### src/rtl/farbborg_pkg.sv
// ---------------------------------------------------------------------------
// farbborg_pkg
// Shared constants, parser state type and bit-period helper for the
// farbborg UART command monitor.
// Revision: 1.0
// ---------------------------------------------------------------------------
`default_nettype none

package farbborg_pkg;

  // Command bytes recognised by the parser
  localparam logic [7:0] CMD_LED = 8'h4C;  // 'L' + one argument byte
  localparam logic [7:0] CMD_BTN = 8'h42;  // 'B'
  localparam logic [7:0] CMD_VER = 8'h56;  // 'V'

  // Reply bytes
  localparam logic [7:0] RSP_OK  = 8'h4B;  // 'K'
  localparam logic [7:0] RSP_ERR = 8'h3F;  // '?'
  localparam logic [7:0] PROMPT  = 8'h3E;  // '>'

  typedef enum logic [1:0] {
    ST_IDLE     = 2'd0,
    ST_WAIT_ARG = 2'd1,
    ST_REPLY    = 2'd2
  } parse_state_e;

  // Clock cycles per UART bit, truncated
  function automatic int unsigned calc_div(input int unsigned clk_freq,
                                           input int unsigned baud);
    return clk_freq / baud;
  endfunction

endpackage

`default_nettype wire

### src/rtl/farbborg_uart.sv
// ---------------------------------------------------------------------------
// farbborg_uart
// 8N1 receive and transmit engines. RX expects an already synchronised line
// and emits a one-cycle valid strobe per good byte; TX accepts a byte while
// not busy and drives a registered serial output.
// Revision: 1.0
// ---------------------------------------------------------------------------
`default_nettype none

module farbborg_uart #(
  parameter int unsigned DIV = 434
) (
  input  logic       clk,
  input  logic       rst,
  input  logic       rxd_i,
  output logic [7:0] rx_data_o,
  output logic       rx_valid_o,
  input  logic [7:0] tx_data_i,
  input  logic       tx_start_i,
  output logic       tx_busy_o,
  output logic       txd_o
);

  localparam int unsigned CW   = $clog2(DIV + 1);
  localparam int unsigned HALF = (DIV / 2 > 0) ? DIV / 2 : 1;

  typedef enum logic [1:0] {
    RX_IDLE  = 2'd0,
    RX_START = 2'd1,
    RX_DATA  = 2'd2,
    RX_STOP  = 2'd3
  } rx_state_e;

  rx_state_e       rx_state_q;
  logic [CW-1:0]   rx_cnt_q;
  logic [2:0]      rx_bit_q;
  logic [7:0]      rx_shift_q;
  logic [7:0]      rx_data_q;
  logic            rx_valid_q;
  logic            rx_prev_q;

  logic [CW-1:0]   tx_cnt_q;
  logic [3:0]      tx_bit_q;
  logic [9:0]      tx_shift_q;
  logic            tx_busy_q;
  logic            txd_q;

  // RX: falling-edge start detect, half-bit glitch recheck, centre sampling
  always_ff @(posedge clk or posedge rst) begin
    if (rst) begin
      rx_state_q <= RX_IDLE;
      rx_cnt_q   <= '0;
      rx_bit_q   <= '0;
      rx_shift_q <= '0;
      rx_data_q  <= '0;
      rx_valid_q <= 1'b0;
      rx_prev_q  <= 1'b1;
    end else begin
      rx_prev_q  <= rxd_i;
      rx_valid_q <= 1'b0;
      case (rx_state_q)
        RX_IDLE: begin
          if (rx_prev_q && !rxd_i) begin
            rx_state_q <= RX_START;
            rx_cnt_q   <= '0;
          end
        end
        RX_START: begin
          if (rx_cnt_q == CW'(HALF - 1)) begin
            rx_cnt_q <= '0;
            rx_bit_q <= '0;
            // A line that is high again at mid start bit was a glitch
            rx_state_q <= rxd_i ? RX_IDLE : RX_DATA;
          end else begin
            rx_cnt_q <= rx_cnt_q + 1'b1;
          end
        end
        RX_DATA: begin
          if (rx_cnt_q == CW'(DIV - 1)) begin
            rx_cnt_q   <= '0;
            rx_shift_q <= {rxd_i, rx_shift_q[7:1]};
            if (rx_bit_q == 3'd7) rx_state_q <= RX_STOP;
            else                  rx_bit_q   <= rx_bit_q + 1'b1;
          end else begin
            rx_cnt_q <= rx_cnt_q + 1'b1;
          end
        end
        default: begin
          if (rx_cnt_q == CW'(DIV - 1)) begin
            rx_cnt_q   <= '0;
            rx_state_q <= RX_IDLE;
            // Low stop bit: framing error, byte dropped without notice
            if (rxd_i) begin
              rx_valid_q <= 1'b1;
              rx_data_q  <= rx_shift_q;
            end
          end else begin
            rx_cnt_q <= rx_cnt_q + 1'b1;
          end
        end
      endcase
    end
  end

  // TX: load start/data/stop frame and shift it out LSB first
  always_ff @(posedge clk or posedge rst) begin
    if (rst) begin
      tx_cnt_q   <= '0;
      tx_bit_q   <= '0;
      tx_shift_q <= '1;
      tx_busy_q  <= 1'b0;
      txd_q      <= 1'b1;
    end else if (!tx_busy_q) begin
      if (tx_start_i) begin
        tx_shift_q <= {1'b1, tx_data_i, 1'b0};
        tx_cnt_q   <= '0;
        tx_bit_q   <= '0;
        tx_busy_q  <= 1'b1;
        txd_q      <= 1'b0;
      end
    end else if (tx_cnt_q == CW'(DIV - 1)) begin
      tx_cnt_q <= '0;
      if (tx_bit_q == 4'd9) begin
        tx_busy_q <= 1'b0;
        txd_q     <= 1'b1;
      end else begin
        tx_bit_q   <= tx_bit_q + 1'b1;
        tx_shift_q <= {1'b1, tx_shift_q[9:1]};
        txd_q      <= tx_shift_q[1];
      end
    end else begin
      tx_cnt_q <= tx_cnt_q + 1'b1;
    end
  end

  assign rx_data_o  = rx_data_q;
  assign rx_valid_o = rx_valid_q;
  assign tx_busy_o  = tx_busy_q;
  assign txd_o      = txd_q;

endmodule

`default_nettype wire

### src/rtl/farbborg_system.sv
// ---------------------------------------------------------------------------
// farbborg_system
// UART command monitor: synchronisers, command parser, LED register and
// optional heartbeat on led[7]. Optional feature macro:
// FARBBORG_HEARTBEAT_EN (led[7] blinks at 1 Hz from a free-running counter).
// Revision: 1.0
// ---------------------------------------------------------------------------
`default_nettype none

module farbborg_system #(
  parameter int unsigned CLK_FREQ = 50_000_000,
  parameter int unsigned BAUD     = 115200,
  parameter logic [7:0]  VERSION  = 8'h01
) (
  input  logic       clk,
  input  logic [3:0] btn,
  output logic [7:0] led,
  input  logic       uart_rxd,
  output logic       uart_txd
);

  import farbborg_pkg::*;

  localparam int unsigned DIV = calc_div(CLK_FREQ, BAUD);

  logic         rst;
  logic         rxd_meta_q, rxd_sync_q;
  logic [2:0]   btn_meta_q, btn_sync_q;
  parse_state_e state_q;
  logic [7:0]   reply_q;
  logic [7:0]   led_q;
  logic         prompt_q;
  logic [7:0]   rx_data;
  logic         rx_valid;
  logic         tx_busy;
  logic         tx_start;
  logic [7:0]   tx_data;

  assign rst = btn[0];

  // Two-flop synchronisers; RX idles high, buttons idle low
  always_ff @(posedge clk or posedge rst) begin
    if (rst) begin
      rxd_meta_q <= 1'b1;
      rxd_sync_q <= 1'b1;
      btn_meta_q <= 3'b000;
      btn_sync_q <= 3'b000;
    end else begin
      rxd_meta_q <= uart_rxd;
      rxd_sync_q <= rxd_meta_q;
      btn_meta_q <= btn[3:1];
      btn_sync_q <= btn_meta_q;
    end
  end

  // The pending prompt takes precedence over a parser reply
  assign tx_start = !tx_busy && (prompt_q || (state_q == ST_REPLY));
  assign tx_data  = prompt_q ? PROMPT : reply_q;

  // Command parser, LED register and one-shot prompt after reset
  always_ff @(posedge clk or posedge rst) begin
    if (rst) begin
      state_q  <= ST_IDLE;
      reply_q  <= 8'h00;
      led_q    <= 8'h00;
      prompt_q <= 1'b1;
    end else begin
      if (tx_start && prompt_q) prompt_q <= 1'b0;
      case (state_q)
        ST_IDLE: begin
          if (rx_valid) begin
            state_q <= ST_REPLY;
            case (rx_data)
              CMD_LED: state_q <= ST_WAIT_ARG;
              CMD_BTN: reply_q <= {5'b00000, btn_sync_q};
              CMD_VER: reply_q <= VERSION;
              default: reply_q <= RSP_ERR;
            endcase
          end
        end
        ST_WAIT_ARG: begin
          if (rx_valid) begin
            led_q   <= rx_data;
            reply_q <= RSP_OK;
            state_q <= ST_REPLY;
          end
        end
        ST_REPLY: begin
          if (!tx_busy && !prompt_q) state_q <= ST_IDLE;
        end
        default: state_q <= ST_IDLE;
      endcase
    end
  end

  farbborg_uart #(
    .DIV(DIV)
  ) u_uart (
    .clk       (clk),
    .rst       (rst),
    .rxd_i     (rxd_sync_q),
    .rx_data_o (rx_data),
    .rx_valid_o(rx_valid),
    .tx_data_i (tx_data),
    .tx_start_i(tx_start),
    .tx_busy_o (tx_busy),
    .txd_o     (uart_txd)
  );

`ifdef FARBBORG_HEARTBEAT_EN
  localparam int unsigned HB_HALF = (CLK_FREQ / 2 > 0) ? CLK_FREQ / 2 : 1;
  localparam int unsigned HBW     = $clog2(HB_HALF + 1);

  logic [HBW-1:0] hb_cnt_q;
  logic           hb_q;

  // Free-running half-second counter toggling the heartbeat LED
  always_ff @(posedge clk or posedge rst) begin
    if (rst) begin
      hb_cnt_q <= '0;
      hb_q     <= 1'b0;
    end else if (hb_cnt_q == HBW'(HB_HALF - 1)) begin
      hb_cnt_q <= '0;
      hb_q     <= ~hb_q;
    end else begin
      hb_cnt_q <= hb_cnt_q + 1'b1;
    end
  end

  assign led = {hb_q, led_q[6:0]};
`else
  assign led = led_q;
`endif

endmodule

`default_nettype wire

### config.mk
export PLATFORM = asap7
export DESIGN_NAME = farbborg_system
export DESIGN_NICKNAME = d
export VERILOG_FILES = /design/src/rtl/farbborg_pkg.sv /design/src/rtl/farbborg_uart.sv /design/src/rtl/farbborg_system.sv
export SDC_FILE = /design/constraint.sdc
export NUM_CORES = 1
export LEC_CHECK = 0
export ABC_AREA = 1
export BUFFER_PORTS_ARGS = -buffer_cell BUFx4_ASAP7_75t_R
export CAP_MARGIN = 0
export CORE_MARGIN = 1.2
export CORE_UTILIZATION = 25
export CORNER = BC
export CTS_BUF_LIST = BUFx4_ASAP7_75t_R BUFx8_ASAP7_75t_R
export DETAILED_ROUTE_END_ITERATION = 6
export GPL_TIMING_DRIVEN = 0
export PLACE_DENSITY_LB_ADDON = 0.1
export SETUP_SLACK_MARGIN = 2.0
export SLEW_MARGIN = 10
export SYNTH_ARGS = -nofsm -noshare
export SYNTH_HDL_FRONTEND = slang
export SYNTH_SLANG_ARGS = --single-unit
### constraint.sdc
# times in ps, capacitances in fF
create_clock -name clk -period 288 [get_ports clk]
set_input_delay 28.8 -clock clk [delete_from_list [all_inputs] [get_ports clk]]
set_output_delay 28.8 -clock clk [all_outputs]
set_load 3 [all_outputs]
* Word-level counts from Yosys, hierarchy flattened *
Cells that the tools add are included.

cells by class
  mux-type cells = 47
  eq/ne operators = 23
  bitwise logic cells = 1
  reductions and logical operators = 24
  add/sub/neg operators = 4

operator list
  operator             count
  $mux 9               6
  $mux 10              4
  $eq 8x7->1 const B   3
  $mux 8               3
  $pmux 8 s3           1
  $mux 2               10
  $add 9x1->9 const B  2
  $eq 9x9->1 const B   2
  $pmux 9 s2           1
  $mux 4               4
  $pmux 8 s2           1
  $ne 2x1->1 const B   7
  $pmux 2 s3           2
  $mux 1               11
  $eq 9x8->1 const B   1
  $mux 3               3
  $reduce_and 3->1     3
  $ne 2x2->1 const B   4
  $reduce_and 4->1     2
  $pmux 3 s2           1
  $reduce_and 2->1     3
  $reduce_bool 2->1    3
  $reduce_and 5->1     1
  $add 4x1->4 const B  1
  12 further kinds     20

storage, ports and cells
  input bits = 6
  output and inout port bits = 9
  flip-flop bits (word level) = 84

* Longest topological paths before layout *
  depth in word-level cells = 5
  gate-level depth with buffers = 9
  depth with buffers taken out = 8

* By module *
A second synthesis with hierarchy kept.

unflattened totals
  cell total of the unflattened synthesis = 475
  area, all modules = 67.826 um^2

modules (own cells, without submodules)
  module           area each (um^2)  sequential area each (um^2)  instances  cells each
  farbborg_uart    49.528            20.849                       1          339
  farbborg_system  18.298            9.477                        1          136

* Worst setup path after synthesis *
OpenSTA, ideal clock, no wires.

  path kind = register to register
  start = reg u_uart.rx_cnt_q[7]
  end = reg u_uart.rx_data_q[0] (netlist: u_uart.rx_data_o[0])
  library setup time = 14.6 ps
  cell stages (with the launch flop) = 9
  arrival time = 166.5 ps
  clock period less this slack = 181.1 ps
  slack = 106.9 ps
  required time = 273.4 ps
  cell sequence = DFFASRHQNx1 -> INVx1 -> AND3x2 -> INVx2 -> NOR2x2 -> NAND2x2 -> BUFx6f -> NOR2x1 -> AO21x2

between the ends
  word-level cells in the longest chain between the ends = 2

RTL lines
  element                            RTL line             text
  start: declaration                 farbborg_uart.sv:35  logic [CW-1:0] rx_cnt_q;
  start signal: assignment           farbborg_uart.sv:75  rx_cnt_q <= rx_cnt_q + 1'b1;
  start signal: assignment           farbborg_uart.sv:85  rx_cnt_q <= rx_cnt_q + 1'b1;
  start signal: assignment           farbborg_uart.sv:98  rx_cnt_q <= rx_cnt_q + 1'b1;
  $eq 9x9->1                         farbborg_uart.sv:89  if (rx_cnt_q == CW'(DIV - 1)) begin
  $reduce_and 3->1 (no source line)  -
  end signal: assignment             farbborg_uart.sv:95  rx_data_q <= rx_shift_q;
  end: declaration                   farbborg_uart.sv:38  logic [7:0] rx_data_q;

No other way between the ends.
A chain may end at the register's enable or synchronous reset.

* Worst setup path after layout *
  start = reg prompt_q
  end = reg u_uart.tx_shift_q[3]

between the ends
  word-level cells in the longest chain between the ends = 4
  elaborated cells between the ends (all ways) = 7
  classes of those cells = 3 x mux; 4 x reduce/logical

RTL lines
  element                             RTL line               text
  start: declaration                  farbborg_system.sv:32  logic prompt_q;
  start signal: assignment            farbborg_system.sv:66  prompt_q <= 1'b1;
  start signal: assignment            farbborg_system.sv:68  if (tx_start && prompt_q) prompt_q <= 1'b0;
  $logic_or 1x1->1                    farbborg_system.sv:57  assign tx_start = !tx_busy && (prompt_q || (state_q == ST_REPLY));
  $logic_and 1x1->1                   farbborg_system.sv:57
  $reduce_bool 2->1 (no source line)  -
  $reduce_and 3->1 (no source line)   -
  end signal: assignment              farbborg_uart.sv:115   tx_shift_q <= {1'b1, tx_data_i, 1'b0};
  end signal: assignment              farbborg_uart.sv:128   tx_shift_q <= {1'b1, tx_shift_q[9:1]};
  end: declaration                    farbborg_uart.sv:44    logic [9:0] tx_shift_q;

Several ways; a longest one is shown, not always the timed one. The select of a mux whose other input is x is not followed.

==> results.md <==
* Status: completed
* Synth cell types at 34
* Area post-placement at between 70 and 80 sq um
* Post_cts resized at 0
* Reg2Reg Depth at 7
* Drt drc at 0
* Number of iterations in the first detailed-routing pass at 4
* Hold endpoint: btn_meta_q[2]
* Largest net degree at the start of global routing at 30
* Netlist Area Pre-Place at 65.64 sq um
* Num Clock Sinks at 80
* Ports at 15
* Die ar. at 346.1 sq um
* R2r startpoint: prompt_q
* Non-filler instance count after layout at 682
* CP peak stage delay at 58 ps
* Inserted Clock Buffers at 9
* Static leakage at 0.03587 uW
* Period utilization at between 70% and 80%
* Total track usage at 4.302%
* Slowest stage cell, crit path: DFFASRHQNx1
* Share of cells above drive strength 1 at 17.91%
* Detailed Place HPWL at 846.5 um
* Multi-input logic area at roughly 30 sq um
* Site row count at 59
* Area leader, netlist: DFFASRHQNx1
* Routed vias at 3902
* Post-synth ARST share at 100.0%
* Worst-Margin Slew at 116.2 ps
* Worst Path Max Fanout at 10
* Seq/Total Area, Yosys at a little under half
* Final hold viol count at 0
* Register area at just over 30 sq um
* Slew HR at approximately 64%
* #FFs+latches synth at 80
* Most frequent cell after synthesis: DFFASRHQNx1
* Initial Util at 25.52%
* Worst Hold Depth at 3
* Pwr Total at 850.1 uW
* Fill count at 1237
* DR iter-0 viols at roughly 60
* Avg Vias per Cell at 5.721
* Worst Skew at around 3.6 ps
* Core Region at ~260 sq um
* Crit-path leading delay family: simple AND/OR/NAND/NOR gates
* Worst EP arrival at 238 ps
* RSZ-0062 raised after global routing: no
* Die Wd at about 19 um
* R2R Setup Slk at approximately 86 ps
* Nets@finish at approximately 570
* Worst path required time at 324 ps
* Crit Reg-Reg Endpoint: u_uart.tx_shift_q[3]
* Cell total after placement at 658
* Fmax at 4946 MHz
* Worst min path class: primary input to register
* Cell count after synthesis at 445
* GP Congestion at 0.5080
* Routed wire length at between 1 and 1.5 mm
* Max Buffers Root-to-Sink at 2
* Worst path cell trace: NAND2x2, NOR2x2, AOI21x1, BUFx6f, BUFx6f, NAND3x1, NAND2x1
* Slew Viols, Final at 0
* Die extent in y at 18.60 um
* H-tree depth at 3
* Crit end category: register
* Port bufs at 14
* CTS tree: done
* Hold path startpoint: btn[3]
* Setup TNS Final at 0 ps
* Buf+Inv Stages, Crit Path at 2
* Setup WS post-layout at 85.83 ps
* Routed length per instance at about 1.7 um
* Post-route cell area at 76.75 sq um
* Main flop type after synthesis: DFFASRHQNx1
* Most frequent cells after synthesis: DFFASRHQNx1 (80), INVx1 (65), NAND2x1 (54)
* First-pass GRT wire length at 1.922 mm
* Ranking of synthesized cells by area: DFFASRHQNx1 (46%), NAND2x1 (7.2%), NOR2x1 (6.0%), OAI21x1 (5.7%), NAND3x1 (5.6%)
* Clock Latency Late Sink at 49 ps
* Maximum vdd ir drop at about 3.1 mV
* Clock-pin slew on the worst setup and hold paths at 21 ps
* Global route total overflow at 0
* Endpoints failing setup at 0
* CTS root buf: BUFx4
* Pre-CTS WS at 89.02 ps
* Top cell by count, worst path: BUFx6f
* Syn avg cell area at 0.1475 sq um
* Crit path kind: register to register
* Max-cap viol count at 0
* Synth Warn # at 1
* Post-synth top area share at 46.20%
* Number of global-route vias before repair at 3794
* Ant. Diodes at 0
* Min Tclk post-route at 202.2 ps
* Pwr dens at 11080 mW/mm^2
* Startpoint Class: register
* Final ANT Viol Nets at 0
* P&R area growth vs syn at 16.93%
-- metrics by stage --
step / hold slack (ps) / utilization, %
floorplan: 18.83 / -
global placement: 30.88 / 28.76
detailed placement: 31.29 / 29.01
CTS: 3.427 / 29.84
global route: 2.653 / 29.84
finish: 6.070 / 29.84
-- cell usage in the layout (no fill, tap or decap), types with 4 or more instances in the layout --
cell type    synthesis  final
NOR2x1              45     45
OAI22x1              9      9
INVx2                5      6
NAND3x1             23     23
AND2x2               5      5
XOR2x2              10     10
TIEHIx1              1     80
INVx3                2      4
AOI21x1             11     11
BUFx3                6      6
AND3x1               8      8
INVx1               65     64
DFFASRHQNx1         80     80
NOR2x2               5      5
BUFx2                5     13
AO21x1              40     40
BUFx6f               6      6
OAI21x1             32     32
XNOR2x2              6      6
NAND2x1             54     54
BUFx4                0     24
AOI22x1              4      4
NAND2x2              4      4
-- cells by family (layout without fill, tap and decap cells) --
group                  count (synthesis)  in the layout  share of synthesized area [%]
AND/OR/NAND/NOR                      155            155                          24.79
AO/OA/AOI/OAI                        103            103                          17.17
other                                  1             80                        0.06664
buffers and inverters                 90            130                          7.863
XOR/XNOR                              16             16                          3.909
flip-flops                            80             80                          46.20
-- worst max-delay path by stage --
stage / startpoint / to / slack [ps] / cells past startpoint
floorplan: btn[0] / prompt_q / 35 / 1
global placement: btn[0] / u_uart.tx_shift_q[6] / -65 / 2
CTS: prompt_q / u_uart.tx_shift_q[3] / 84 / 7
finish: prompt_q / u_uart.tx_shift_q[3] / 86 / 7
global route: prompt_q / u_uart.tx_shift_q[3] / 76 / 7
detailed placement: prompt_q / u_uart.tx_shift_q[3] / 89 / 7
-- state kept, by name, indices dropped and copies added (netlist names), 2 cells and up --
| name | cells |
|---|---|
| u_uart.rx_data_o | 8 |
| btn_meta_q | 3 |
| u_uart.rx_state_q | 2 |
| u_uart.tx_shift_q | 8 |
| u_uart.rx_cnt_q | 9 |
| u_uart.rx_shift_q | 8 |
| u_uart.tx_bit_q | 4 |
| u_uart.rx_bit_q | 3 |
| reply_q | 6 |
| state_q | 2 |
| btn_sync_q | 3 |
| u_uart.tx_cnt_q | 9 |
| led | 8 |
-- report_power, final --
part / switching [uW] / leakage, uW / internal, uW
Combinational: 189 / 0.0265 / 108
Sequential: 14.9 / 0.00821 / 280
Clock: 161 / 0.00115 / 96.6
-- timing repair --
action                                 4_1_cts  5_1_grt
hold buffers                                 8        0
endpoints found under the hold margin        4        0
setup buffers                                0        0
-- worst register-to-register path, delay by kind of cell (launching register included) --
kind            cells  stage delay (ps)
flops               1               58
buf+inv             2               39
simple gates        4               72
compound gates      1               21
-- final cells by class --
cell class | count | area share [%]
tie cells | 80 | 4.559
multi-input cells | 274 | 39.23
clock inverters | 6 | 0.6839
flip-flops and latches | 80 | 39.51
clock buffers | 10 | 1.330
well taps | 118 | 4.483
plain buffers | 18 | 2.451
inverters | 72 | 4.293
repair buffers | 24 | 3.457
-- layer usage --
| metal | vias up | GRT usage [%] | wire, um |
|---|---|---|---|
| M7 | - | 0 | 0 |
| M6 | 0 | 0 | 0 |
| M5 | 0 | 0.9199 | 17 |
| M4 | 20 | 1.452 | 41 |
| M3 | 70 | 8.518 | 565 |
| M2 | 2247 | 10.15 | 521 |
| M1 | 1565 | - | - |
Note: power is estimated with default switching activity, not from simulation.
